**src/rtl/alarm_sequencer.sv**
```systemverilog
// alarm_sequencer
//   Turns an alarm trigger into a timed burst pattern on the beeper's enable
//   input: BURSTS bursts of ON_CYCLES high separated by OFF_CYCLES low.
//   Enable drops low between bursts, so the beeper restarts its sweep on
//   every burst. An ack aborts an active alarm.
//
// Ports
//   clk          system clock, all logic on the rising edge
//   rst_n        synchronous reset, active low
//   trigger      alarm request; a round starts on a 0->1 edge only
//   ack          level; aborts an active alarm, and suppresses a start in IDLE
//   enable       registered beeper enable (high while in ON)
//   busy         registered, high while not IDLE
//   done         one-cycle pulse when a round completes normally
//   bursts_left  bursts remaining including the current one; 0 in IDLE
//
// Configuration macro
//   ALARM_REPEAT_EN : when defined, a completed round restarts after an OFF
//                     gap and repeats until ack or reset (done pulses once
//                     per round). When undefined, a single round is played.

module alarm_sequencer #(
   parameter int ON_CYCLES  = 25_000_000,
   parameter int OFF_CYCLES = 25_000_000,
   parameter int BURSTS     = 3,
   parameter int CNT_W      = 25,
   parameter int BURST_W    = 4
) (
   input  logic               clk,
   input  logic               rst_n,
   input  logic               trigger,
   input  logic               ack,
   output logic               enable,
   output logic               busy,
   output logic               done,
   output logic [BURST_W-1:0] bursts_left
);

   localparam logic [1:0] ST_IDLE = 2'd0;
   localparam logic [1:0] ST_ON   = 2'd1;
   localparam logic [1:0] ST_OFF  = 2'd2;

   localparam logic [CNT_W-1:0]   ON_LOAD    = CNT_W'(ON_CYCLES - 1);
   localparam logic [CNT_W-1:0]   OFF_LOAD   = CNT_W'(OFF_CYCLES - 1);
   localparam logic [BURST_W-1:0] BURST_LOAD = BURST_W'(BURSTS);
   localparam logic [BURST_W-1:0] BURST_ONE  = BURST_W'(1);

   logic [1:0]         state_q, state_d;
   logic [CNT_W-1:0]   timer_q, timer_d;
   logic [BURST_W-1:0] bursts_left_q, bursts_left_d;
   logic               enable_q, enable_d;
   logic               busy_q, busy_d;
   logic               done_q, done_d;
   logic               trig_d_q, trig_d_d;
   logic               trig_rise;

   // trig_d_q resets to 1 so a trigger held high through reset cannot start
   // an alarm; a start needs trigger to be seen low, then high.
   assign trig_rise = trigger & ~trig_d_q;

   always_comb begin
      state_d       = state_q;
      timer_d       = timer_q;
      bursts_left_d = bursts_left_q;
      done_d        = 1'b0;
      trig_d_d      = trigger;

      case (state_q)
         ST_IDLE: begin
            // ack wins over a coincident rise
            if (trig_rise && !ack) begin
               state_d       = ST_ON;
               timer_d       = ON_LOAD;
               bursts_left_d = BURST_LOAD;
            end
         end
         ST_ON: begin
            // ack takes priority over timer expiry
            if (ack) begin
               state_d       = ST_IDLE;
               timer_d       = '0;
               bursts_left_d = '0;
            end else if (timer_q != '0) begin
               timer_d = timer_q - 1'b1;
            end else if (bursts_left_q > BURST_ONE) begin
               state_d       = ST_OFF;
               timer_d       = OFF_LOAD;
               bursts_left_d = bursts_left_q - 1'b1;
            end else begin
`ifdef ALARM_REPEAT_EN
               // last burst of a round: start the next round after a gap
               state_d       = ST_OFF;
               timer_d       = OFF_LOAD;
               bursts_left_d = BURST_LOAD;
               done_d        = 1'b1;
`else
               state_d       = ST_IDLE;
               timer_d       = '0;
               bursts_left_d = '0;
               done_d        = 1'b1;
`endif
            end
         end
         ST_OFF: begin
            if (ack) begin
               state_d       = ST_IDLE;
               timer_d       = '0;
               bursts_left_d = '0;
            end else if (timer_q != '0) begin
               timer_d = timer_q - 1'b1;
            end else begin
               state_d = ST_ON;
               timer_d = ON_LOAD;
            end
         end
         default: begin
            state_d       = ST_IDLE;
            timer_d       = '0;
            bursts_left_d = '0;
         end
      endcase

      // outputs are registered copies of the next-state decode
      enable_d = (state_d == ST_ON);
      busy_d   = (state_d != ST_IDLE);
   end

   always_ff @(posedge clk) begin
      if (!rst_n) begin
         state_q       <= ST_IDLE;
         timer_q       <= '0;
         bursts_left_q <= '0;
         enable_q      <= 1'b0;
         busy_q        <= 1'b0;
         done_q        <= 1'b0;
         trig_d_q      <= 1'b1;
      end else begin
         state_q       <= state_d;
         timer_q       <= timer_d;
         bursts_left_q <= bursts_left_d;
         enable_q      <= enable_d;
         busy_q        <= busy_d;
         done_q        <= done_d;
         trig_d_q      <= trig_d_d;
      end
   end

   assign enable      = enable_q;
   assign busy        = busy_q;
   assign done        = done_q;
   assign bursts_left = bursts_left_q;

endmodule

```
**config.mk**
```make
export PLATFORM = asap7
export DESIGN_NAME = alarm_sequencer
export DESIGN_NICKNAME = d
export VERILOG_FILES = /design/src/rtl/alarm_sequencer.sv
export SDC_FILE = /design/constraint.sdc
export NUM_CORES = 1
export LEC_CHECK = 0
export BUFFER_PORTS_ARGS = -buffer_cell BUFx2_ASAP7_75t_R
export CORE_MARGIN = 0.75
export CORE_UTILIZATION = 48
export CORNER = TC
export DETAILED_ROUTE_END_ITERATION = 8
export PLACE_DENSITY = 0.67
export REMOVE_ABC_BUFFERS = 1
export SYNTH_ARGS = -nofsm -noshare
export SYNTH_HDL_FRONTEND = slang
export SYNTH_SLANG_ARGS = --single-unit
export TNS_END_PERCENT = 100
```
**constraint.sdc**
```tcl
# times in ps, capacitances in fF
create_clock -name clk -period 320 [get_ports clk]
set_input_delay 16 -clock clk [delete_from_list [all_inputs] [get_ports clk]]
set_output_delay 16 -clock clk [all_outputs]
set_load 2 [all_outputs]
```
==> results.rst, run 1 <==
.. list-table::
   :header-rows: 1

   * - Metric
     - Value
   * - Status
     - finished, final reports clean
   * - Synthesis-to-layout area growth
     - 15.8%
   * - Input/output buffers
     - 10
   * - Slew HR
     - 0.767
   * - Tmin final
     - 309 ps
   * - DP Area
     - 32.4 sq um
   * - Clock Root Buffer
     - BUFx2_ASAP7_75t_R
   * - Global-route wire length before repair
     - 845 um
   * - Syn Std Cell Area
     - 28.8 sq um
   * - Final number of hold-violating endpoints
     - 0
   * - Kind of end point of the critical path
     - flop
   * - Max-cap check violation count
     - 0
   * - Part of the Yosys area used for sequential elements
     - 0.344
   * - Worst VDD drop
     - 1840 uV
   * - Vias post-DR
     - 2093
   * - Number of setup violations in the final report
     - 0
   * - Utilization after layout
     - 0.571
   * - Hold WC Path Type
     - in2reg
   * - Detailed-route wire length
     - 513 um
   * - Antenna Diode Count
     - 0
   * - CTS tree
     - done
   * - Worst EP arrival
     - 349 ps
   * - Number of warning messages in the yosys log
     - 1
   * - Clock latency on the worst-skew pair
     - 53 ps
   * - Distinct cells, synth
     - 28
   * - Std-Cell Core Area
     - 58.4 sq um
   * - Gr ovfl total
     - 0
   * - Total I/O pin count
     - 11
   * - TritonCTS buffer count
     - 5
   * - Seq cells post-synth
     - 34
   * - Delay contributed by the slowest stage of the critical path
     - 60 ps
   * - Top-area cell type share of the netlist area
     - 0.344
   * - Placed cell count
     - 312
   * - Drt via density
     - 6.50
   * - Worst setup slack before clock tree synthesis
     - 15.1 ps
   * - First drt pass iteration count
     - 3
   * - Cells along the critical path
     - AND4x1 -> AND4x1 -> AND5x2 -> AO21x2 -> BUFx6f -> OA21x2 -> OA211x2
   * - Cells after Synth
     - 230
   * - Number of rows in the core area
     - 28
   * - Maximum clock skew at final layout
     - 5.76 ps
   * - Pin count of the biggest net entering global routing
     - 25
   * - Detailed placement HPWL
     - 380 um
   * - M2 Routed Length
     - 214 um
   * - Max-slew violations
     - 0
   * - Post-route cell area
     - 33.3 sq um
   * - CP Class
     - reg2reg
   * - Die Footprint
     - 85.4 sq um
   * - Final-layout fill cell count
     - 324
   * - Routed M3 length
     - 255 um
   * - Max Clk Rate
     - 3.23 GHz
   * - Chip height
     - 9.24 um
   * - Final TNS setup
     - 0 ps
   * - Sink Count
     - 34
   * - Post-detailed-route wirelength per cell
     - 1.59 um
   * - Transition time at the pin with the least slew margin
     - 74.5 ps
   * - Power density of the placed cells
     - 9510 nW/um^2
   * - Startpoint type of the worst setup path
     - flop
   * - Largest area contributor in the synthesized netlist
     - DFFHQNx1_ASAP7_75t_R
   * - CTS H-tree depth
     - 2
   * - Setup repair after global routing missed its margin
     - no
   * - Horizontal extent of the die
     - 9.24 um
   * - Gpl congestion
     - 0.563
   * - Residual DRC
     - 0
   * - Share of the clock period used by the worst path
     - 0.966
   * - Cell with the largest stage delay on the worst path
     - DFFHQNx1_ASAP7_75t_R
   * - Clock-pin slew on the worst setup and hold paths
     - 35 ps
   * - Avg Synthesized Cell Area
     - 0.125 sq um
   * - Resize count post-CTS
     - 0
   * - Final worst setup slack
     - 10.9 ps
   * - Worst hold path depth
     - 2
   * - Number of violations reported at the end of detailed-routing iteration 0
     - 22
   * - Hold buffer count at CTS
     - 1
   * - Worst R2R Path Depth
     - 7
   * - Cell leakage power
     - 0.0339 uW
   * - GR Util All Layers
     - 0.0767
   * - Antenna viol nets, final
     - 0
   * - Initial standard-cell utilization of the core
     - 0.493
   * - Net count, final
     - 269
   * - Number of buffers added for setup after CTS
     - 0
   * - Buffers from clock root to sink, at most
     - 2
   * - Biggest fanout along the worst timing path
     - 19
   * - Required time at the endpoint of the critical path
     - 359 ps
   * - Number of standard cells in the layout, taps in and fillers out
     - 322
   * - Most repeated library cell on the critical path
     - AND4x1_ASAP7_75t_R
   * - M4 routed wirelength
     - 32 um
   * - Number of global-route vias before repair
     - 1981
   * - Fraction of layout instances using a drive strength above 1
     - 0.444
   * - Synth area leaders
     - DFFHQNx1_ASAP7_75t_R 34%, OA211x2_ASAP7_75t_R 7.3%, OA21x2_ASAP7_75t_R 7.1%, AND3x1_ASAP7_75t_R 6.1%, XNOR2x2_ASAP7_75t_R 5.0%
[critical path, delay by kind of cell (launching register included)]
kind	cells	cell delay (ps)
AOI/OAI and AO/OA	3	75
buffers and inverters	1	24
DFF	1	60
and+or+nand+nor	3	132
[through the flow]
step | hold WS [ps] | power [uW]
6_report | 8.95 | 317
5_1_grt | 9.19 | 326
4_1_cts | 0.464 | 317
3_5_place_dp | 46.8 | 241
3_3_place_gp | 46.6 | 241
2_1_floorplan | 19.1 | 223
[cells in the mapped netlist, drive strengths merged]
master / number
AND2: 16
AND3: 21
AND4: 12
AND5: 6
AO21: 16
AO22: 1
AO221: 1
AOI21: 4
AOI211: 1
BUF: 8
DFFHQN: 34
INV: 29
NAND2: 14
NOR2: 8
NOR3: 1
OA21: 20
OA211: 18
OAI21: 1
OAI22: 1
OR2: 3
OR3: 5
OR4: 1
XNOR2: 9
[cell usage in the layout, fill, tap and decap left out, types with 2 or more instances in the layout]
cell type	count
AO21x1_ASAP7_75t_R	15
BUFx3_ASAP7_75t_R	22
AND4x2_ASAP7_75t_R	3
OR3x1_ASAP7_75t_R	5
AND5x1_ASAP7_75t_R	4
BUFx2_ASAP7_75t_R	18
AND2x2_ASAP7_75t_R	16
AND5x2_ASAP7_75t_R	2
OR2x2_ASAP7_75t_R	3
AND3x1_ASAP7_75t_R	20
DFFHQNx1_ASAP7_75t_R	34
NOR2x1_ASAP7_75t_R	8
OA21x2_ASAP7_75t_R	20
INVx1_ASAP7_75t_R	29
AND4x1_ASAP7_75t_R	9
XNOR2x2_ASAP7_75t_R	9
NAND2x1_ASAP7_75t_R	14
OA211x2_ASAP7_75t_R	18
BUFx6f_ASAP7_75t_R	2
AOI21x1_ASAP7_75t_R	4
[sequential cells by signal, indices dropped and copies added, names as in the netlist]
signal	flops
timer_q	25
bursts_left	4
busy	1
done	1
enable	1
state_q	1
trig_d_q	1
[routing by layer]
metal / vias up / global-route usage / share of wire
M1: 879 / - / -
M2: 1125 / 0.175 / 0.42
M3: 75 / 0.155 / 0.50
M4: 14 / 0.0203 / 0.062
M5: 0 / 0.0213 / 0.018
M6: 0 / 0 / 0
M7: - / 0 / 0
[final timing paths]
kind,start,endpoint,slack (ps)
setup / recovery,timer_q[11],timer_q[12],11
hold / removal,rst_n,bursts_left[2],9
setup reg to reg,timer_q[11],timer_q[12],11
hold reg to reg,bursts_left[3],bursts_left[3],64
[power breakdown]
group	switching, uW	internal [uW]
Combinational	44.4	52.1
Sequential	5.55	134
Clock	42.7	37.6
Total	92.6	224
[final cells by class]
cell class / count / area [sq um] / share of cell area
Clock buffer: 8 / 0.758 / 0.0228
Tap cell: 56 / 1.63 / 0.0490
Timing Repair Buffer: 36 / 3.09 / 0.0928
Inverter: 29 / 1.27 / 0.0381
Multi-Input combinational cell: 159 / 16.7 / 0.500
Sequential cell: 34 / 9.91 / 0.298
[kinds of logic after synthesis]
| kind of cell | share of synthesized area |
|---|---|
| AO/OA/AOI/OAI | 0.235 |
| XOR/XNOR | 0.0502 |
| buffers and inverters | 0.0770 |
| flip-flops | 0.344 |
| AND/OR/NAND/NOR | 0.294 |
Note: power is estimated with default switching activity, not from simulation.
==> inputs of run 2 (changes only) <==
==> constraint.sdc (replaced) <==
# times in ps, capacitances in fF
create_clock -name clk -period 320 [get_ports clk]
set_input_delay 64 -clock clk [delete_from_list [all_inputs] [get_ports clk]]
set_output_delay 64 -clock clk [all_outputs]
set_load 2 [all_outputs]
==> results.rst, run 2 (same netlist as run 1, synthesis figures left out) <==
.. list-table::
   :header-rows: 1

   * - Metric
     - Value
   * - Status
     - finished, final reports clean
   * - Input/output buffers
     - 10
   * - Gpl congestion
     - 0.566
   * - Final-layout fill cell count
     - 321
   * - Slew HR
     - 0.783
   * - Clock latency on the worst-skew pair
     - 51 ps
   * - Number of rows in the core area
     - 28
   * - Tmin final
     - 309 ps
   * - Worst setup slack before clock tree synthesis
     - 16.2 ps
   * - Transition time at the pin with the least slew margin
     - 69.5 ps
   * - GR Util All Layers
     - 0.0766
   * - Resize count post-CTS
     - 0
   * - Worst EP arrival
     - 347 ps
   * - Hold WC Path Type
     - in2reg
   * - Final number of hold-violating endpoints
     - 0
   * - Flip-flop count of the largest register, all copies and words added
     - 25
   * - Kind of end point of the critical path
     - flop
   * - Maximum clock skew at final layout
     - 4.44 ps
   * - Power density of the placed cells
     - 9010 nW/um^2
   * - M4 Resource Use GR
     - 0.0203
   * - Die Footprint
     - 85.4 sq um
   * - Detailed-route wire length
     - 503 um
   * - Share of the clock period used by the worst path
     - 0.965
   * - Residual DRC
     - 0
   * - CTS H-tree depth
     - 2
   * - Gr ovfl total
     - 0
   * - Sink Count
     - 34
   * - CP top delay family
     - simple AND/OR/NAND/NOR gates
   * - Biggest fanout along the worst timing path
     - 19
   * - Final worst setup slack
     - 11.2 ps
   * - GR M3 Demand/Resource
     - 0.154
   * - Setup repair after global routing missed its margin
     - no
   * - Cell with the largest stage delay on the worst path
     - DFFHQNx1_ASAP7_75t_R
   * - Initial standard-cell utilization of the core
     - 0.493
   * - Register with the most flip-flops
     - timer_q
   * - Synthesis-to-layout area growth
     - 15.0%
   * - Total I/O pin count
     - 11
   * - CTS tree
     - done
   * - Fraction of layout instances using a drive strength above 1
     - 0.442
   * - Antenna Diode Count
     - 0
   * - Number of setup violations in the final report
     - 0
   * - Max-cap check violation count
     - 0
   * - Vias post-DR
     - 2103
   * - Drt via density
     - 6.55
   * - Final TNS setup
     - 0 ps
   * - Startpoint type of the worst setup path
     - flop
   * - Antenna viol nets, final
     - 0
   * - CP Class
     - reg2reg
   * - Global-route wire length before repair
     - 868 um
   * - Delay contributed by the slowest stage of the critical path
     - 59 ps
   * - First drt pass iteration count
     - 3
   * - Chip height
     - 9.24 um
   * - Storage element area
     - 9.91 sq um
   * - Max Clk Rate
     - 3.24 GHz
   * - Clock-pin slew on the worst setup and hold paths
     - 31 ps
   * - Std-Cell Core Area
     - 58.4 sq um
   * - Buffers from clock root to sink, at most
     - 2
   * - Clock Root Buffer
     - BUFx2_ASAP7_75t_R
   * - Most crowded layer after global routing
     - M2
   * - Worst VDD drop
     - 2050 uV
   * - Commonest non-fill, non-tap cells in the layout
     - 34 x DFFHQNx1_ASAP7_75t_R, 29 x INVx1_ASAP7_75t_R, 24 x BUFx3_ASAP7_75t_R, 20 x AND3x1_ASAP7_75t_R, 20 x OA21x2_ASAP7_75t_R
   * - TritonCTS buffer count
     - 5
   * - Most repeated library cell on the critical path
     - AND4x1_ASAP7_75t_R
   * - Cells along the critical path
     - AND4x1 -> AND4x1 -> AND5x2 -> AO21x2 -> BUFx6f -> OA21x2 -> OA211x2
   * - Number of violations reported at the end of detailed-routing iteration 0
     - 14
   * - Detailed placement HPWL
     - 375 um
   * - Leading cell type in the layout, fill and taps excluded
     - DFFHQNx1_ASAP7_75t_R
   * - Post-detailed-route wirelength per cell
     - 1.57 um
   * - Cell leakage power
     - 0.0337 uW
   * - Horizontal extent of the die
     - 9.24 um
   * - Multi-input gate area in the final layout
     - 16.7 sq um
   * - Worst path buffer plus inverter count
     - 1
   * - Global-route track usage on M2
     - 0.179
   * - Overall power of the completed layout
     - 298 uW
   * - Number of global-route vias before repair
     - 1963
   * - Net count, final
     - 269
   * - Pin count of the biggest net entering global routing
     - 24
   * - Required time at the endpoint of the critical path
     - 359 ps
   * - Max-slew violations
     - 0
[run 2: metrics by stage]
step / hold slack [ps] / std cells / utilization / area (sq um)
after detailed placement: 65.4 / 313 / 0.557 / 32.5
after floorplan: 67.1 / 222 / - / 27.8
after CTS: 33.7 / 320 / 0.565 / 33.0
final: 35.3 / 321 / 0.567 / 33.1
after global routing: 32.8 / 321 / 0.567 / 33.1
after global placement: 66.2 / 313 / 0.557 / 32.5
[run 2: repair_timing]
action / 4_1_cts / 5_1_grt
endpoints found under the setup margin: 0 / 2
hold buffers: 0 / 0
setup buffers: 0 / 1
[run 2: worst paths after layout]
path | startpoint | slack (ps) | cells past startpoint | endpoint
max | timer_q[11] | 11 | 7 | timer_q[4]
min | trigger | 35 | 2 | trig_d_q
max reg2reg | timer_q[11] | 11 | 7 | timer_q[4]
min reg2reg | bursts_left[3] | 65 | 2 | bursts_left[3]
[run 2: area by class of cell]
class	count	share of cell area
tap	56	0.0493
sequential	34	0.300
timing repair buffer	36	0.0943
inverter	29	0.0383
multi-input combinational	159	0.503
clock buffer	7	0.0154
[run 2: worst register-to-register path, stage by stage (launching register included)]
cell,delay [ps]
DFFHQNx1_ASAP7_75t_R,59
AND4x1_ASAP7_75t_R,47
AND4x1_ASAP7_75t_R,38
AND5x2_ASAP7_75t_R,46
AO21x2_ASAP7_75t_R,26
BUFx6f_ASAP7_75t_R,24
OA21x2_ASAP7_75t_R,31
OA211x2_ASAP7_75t_R,25
[run 2: report_power, final]
group | total (uW) | switching (uW) | internal [uW]
clock network | 61.3 | 39.2 | 22.1
registers | 140 | 5.40 | 134
logic | 96.9 | 44.6 | 52.3
total | 298 | 89.2 | 209
[run 2: routing by layer]
metal	wire, um	vias up	share of wire
M6	0	0	0
M1	-	878	-
M4	28	12	0.056
M3	251	75	0.50
M2	215	1138	0.43
M7	0	-	0
M5	7	0	0.014
==> inputs of run 3 (changes only) <==
- CTS_BUF_LIST: unset -> BUFx4_ASAP7_75t_R
- SKIP_LAST_GASP: unset -> 1
==> results.rst, run 3 (same netlist as run 1, synthesis figures left out) <==
.. list-table::
   :header-rows: 1

   * - Metric
     - Value
   * - Transition time at the pin with the least slew margin
     - 69.5 ps
   * - Clock Root Buffer
     - BUFx4_ASAP7_75t_R
   * - Net count, final
     - 268
   * - Sink Count
     - 34
   * - Synthesis-to-layout area growth
     - 15.4%
   * - Cell leakage power
     - 0.0339 uW
   * - Max-cap check violation count
     - 0
   * - Fraction of layout instances using a drive strength above 1
     - 0.439
   * - Final worst setup slack
     - 13.3 ps
   * - Max-slew violations
     - 0
   * - Detailed placement HPWL
     - 375 um
   * - Antenna viol nets, final
     - 0
   * - Worst EP arrival
     - 349 ps
   * - Hold buffer count at CTS
     - 0
   * - CP Class
     - reg2reg
   * - Total I/O pin count
     - 11
   * - Global-route track usage on M2
     - 0.179
   * - Final-layout fill cell count
     - 318
   * - Register with the most flip-flops
     - timer_q
   * - M4 routed wirelength
     - 26 um
   * - CTS H-tree depth
     - 2
   * - Kind of end point of the critical path
     - flop
   * - Gr ovfl total
     - 0
   * - Buffers from clock root to sink, at most
     - 2
   * - Leading cell type in the layout, fill and taps excluded
     - DFFHQNx1_ASAP7_75t_R
   * - Global-route wire length before repair
     - 868 um
   * - TritonCTS buffer count
     - 5
   * - Status
     - finished, final reports clean
   * - Setup repair after global routing missed its margin
     - no
   * - Flip-flop count of the largest register, all copies and words added
     - 25
   * - Commonest non-fill, non-tap cells in the layout
     - 34 x DFFHQNx1_ASAP7_75t_R, 29 x INVx1_ASAP7_75t_R, 23 x BUFx3_ASAP7_75t_R, 20 x AND3x1_ASAP7_75t_R, 20 x OA21x2_ASAP7_75t_R
   * - Initial standard-cell utilization of the core
     - 0.493
   * - Final number of hold-violating endpoints
     - 0
   * - Clock-pin slew on the worst setup and hold paths
     - 21 ps
   * - Post-detailed-route wirelength per cell
     - 1.58 um
   * - Number of setup violations in the final report
     - 0
   * - Share of the clock period used by the worst path
     - 0.959
   * - Residual DRC
     - 0
   * - Number of buffers added for setup after CTS
     - 0
   * - Pin count of the biggest net entering global routing
     - 24
   * - Worst VDD drop
     - 2520 uV
   * - Worst setup slack before clock tree synthesis
     - 16.2 ps
   * - Slew HR
     - 0.783
   * - Die Footprint
     - 85.4 sq um
   * - Hold WC Path Type
     - in2reg
   * - Startpoint type of the worst setup path
     - flop
   * - GR M3 Demand/Resource
     - 0.154
   * - Resize count post-CTS
     - 0
   * - Horizontal extent of the die
     - 9.24 um
   * - Antenna Diode Count
     - 0
   * - Required time at the endpoint of the critical path
     - 362 ps
   * - Tmin final
     - 307 ps
   * - Most crowded layer after global routing
     - M2
   * - Std-Cell Core Area
     - 58.4 sq um
   * - Maximum clock skew at final layout
     - 3.13 ps
   * - Detailed-route wire length
     - 506 um
   * - Drt via density
     - 6.64
   * - Number of rows in the core area
     - 28
   * - CTS tree
     - done
   * - Chip height
     - 9.24 um
   * - First drt pass iteration count
     - 3
   * - Final TNS setup
     - 0 ps
   * - Number of violations reported at the end of detailed-routing iteration 0
     - 21
   * - M4 Resource Use GR
     - 0.0203
   * - Routed M3 length
     - 252 um
   * - M2 Routed Length
     - 218 um
   * - GR Util All Layers
     - 0.0766
   * - Clock latency on the worst-skew pair
     - 54 ps
   * - Number of global-route vias before repair
     - 1958
   * - Biggest fanout along the worst timing path
     - 19
   * - Vias post-DR
     - 2124
   * - Gpl congestion
     - 0.566
   * - Input/output buffers
     - 10
   * - Power density of the placed cells
     - 9500 nW/um^2
   * - Max Clk Rate
     - 3.26 GHz
==> run 3: final timing paths <==
path                                      from             end  slack [ps]  depth (start not counted)
worst max-delay path               timer_q[11]      timer_q[4]          13                          7
worst min-delay path                   trigger        trig_d_q          35                          2
worst max register to register     timer_q[11]      timer_q[4]          13                          7
worst min register to register  bursts_left[3]  bursts_left[3]          67                          2
==> run 3: power by group <==
| group | total (uW) | leakage [uW] | switching [uW] | internal (uW) |
|---|---|---|---|---|
| combinational | 96.5 | 0.0255 | 44.4 | 52.1 |
| clock | 78.5 | 0.000836 | 39.3 | 39.3 |
| sequential | 140 | 0.00753 | 5.49 | 135 |
==> run 3: cell type report <==
type / instances / area (sq um) / share of cell area
multi-input combinational: 159 / 16.7 / 0.501
inverter: 29 / 1.27 / 0.0382
timing repair buffer: 35 / 3.03 / 0.0913
tap: 56 / 1.63 / 0.0492
sequential: 34 / 9.91 / 0.299
clock buffer: 7 / 0.714 / 0.0215
==> run 3: worst max-delay path: stages (launching register included) <==
cell and delay [ps]:
DFFHQNx1_ASAP7_75t_R 57, AND4x1_ASAP7_75t_R 47, AND4x1_ASAP7_75t_R 38, AND5x2_ASAP7_75t_R 46, AO21x2_ASAP7_75t_R 26, BUFx6f_ASAP7_75t_R 24
OA21x2_ASAP7_75t_R 26, OA211x2_ASAP7_75t_R 25
==> run 3: layer usage <==
metal / part of all wire / vias to the layer above
M2: 0.43 / 1158
M5: 0.014 / 0
M3: 0.50 / 77
M1: - / 876
M6: 0 / 0
M7: 0 / -
M4: 0.051 / 13
==> run 3: stage by stage <==
stage	hold slack [ps]	power (uW)	util	instances	area [sq um]
after floorplan	67.1	223	-	222	27.8
after global placement	66.2	241	0.557	313	32.5
after detailed placement	65.4	242	0.557	313	32.5
after CTS	34.3	316	0.569	320	33.2
after global routing	34.4	325	0.569	320	33.2
final	35.2	315	0.569	320	33.2
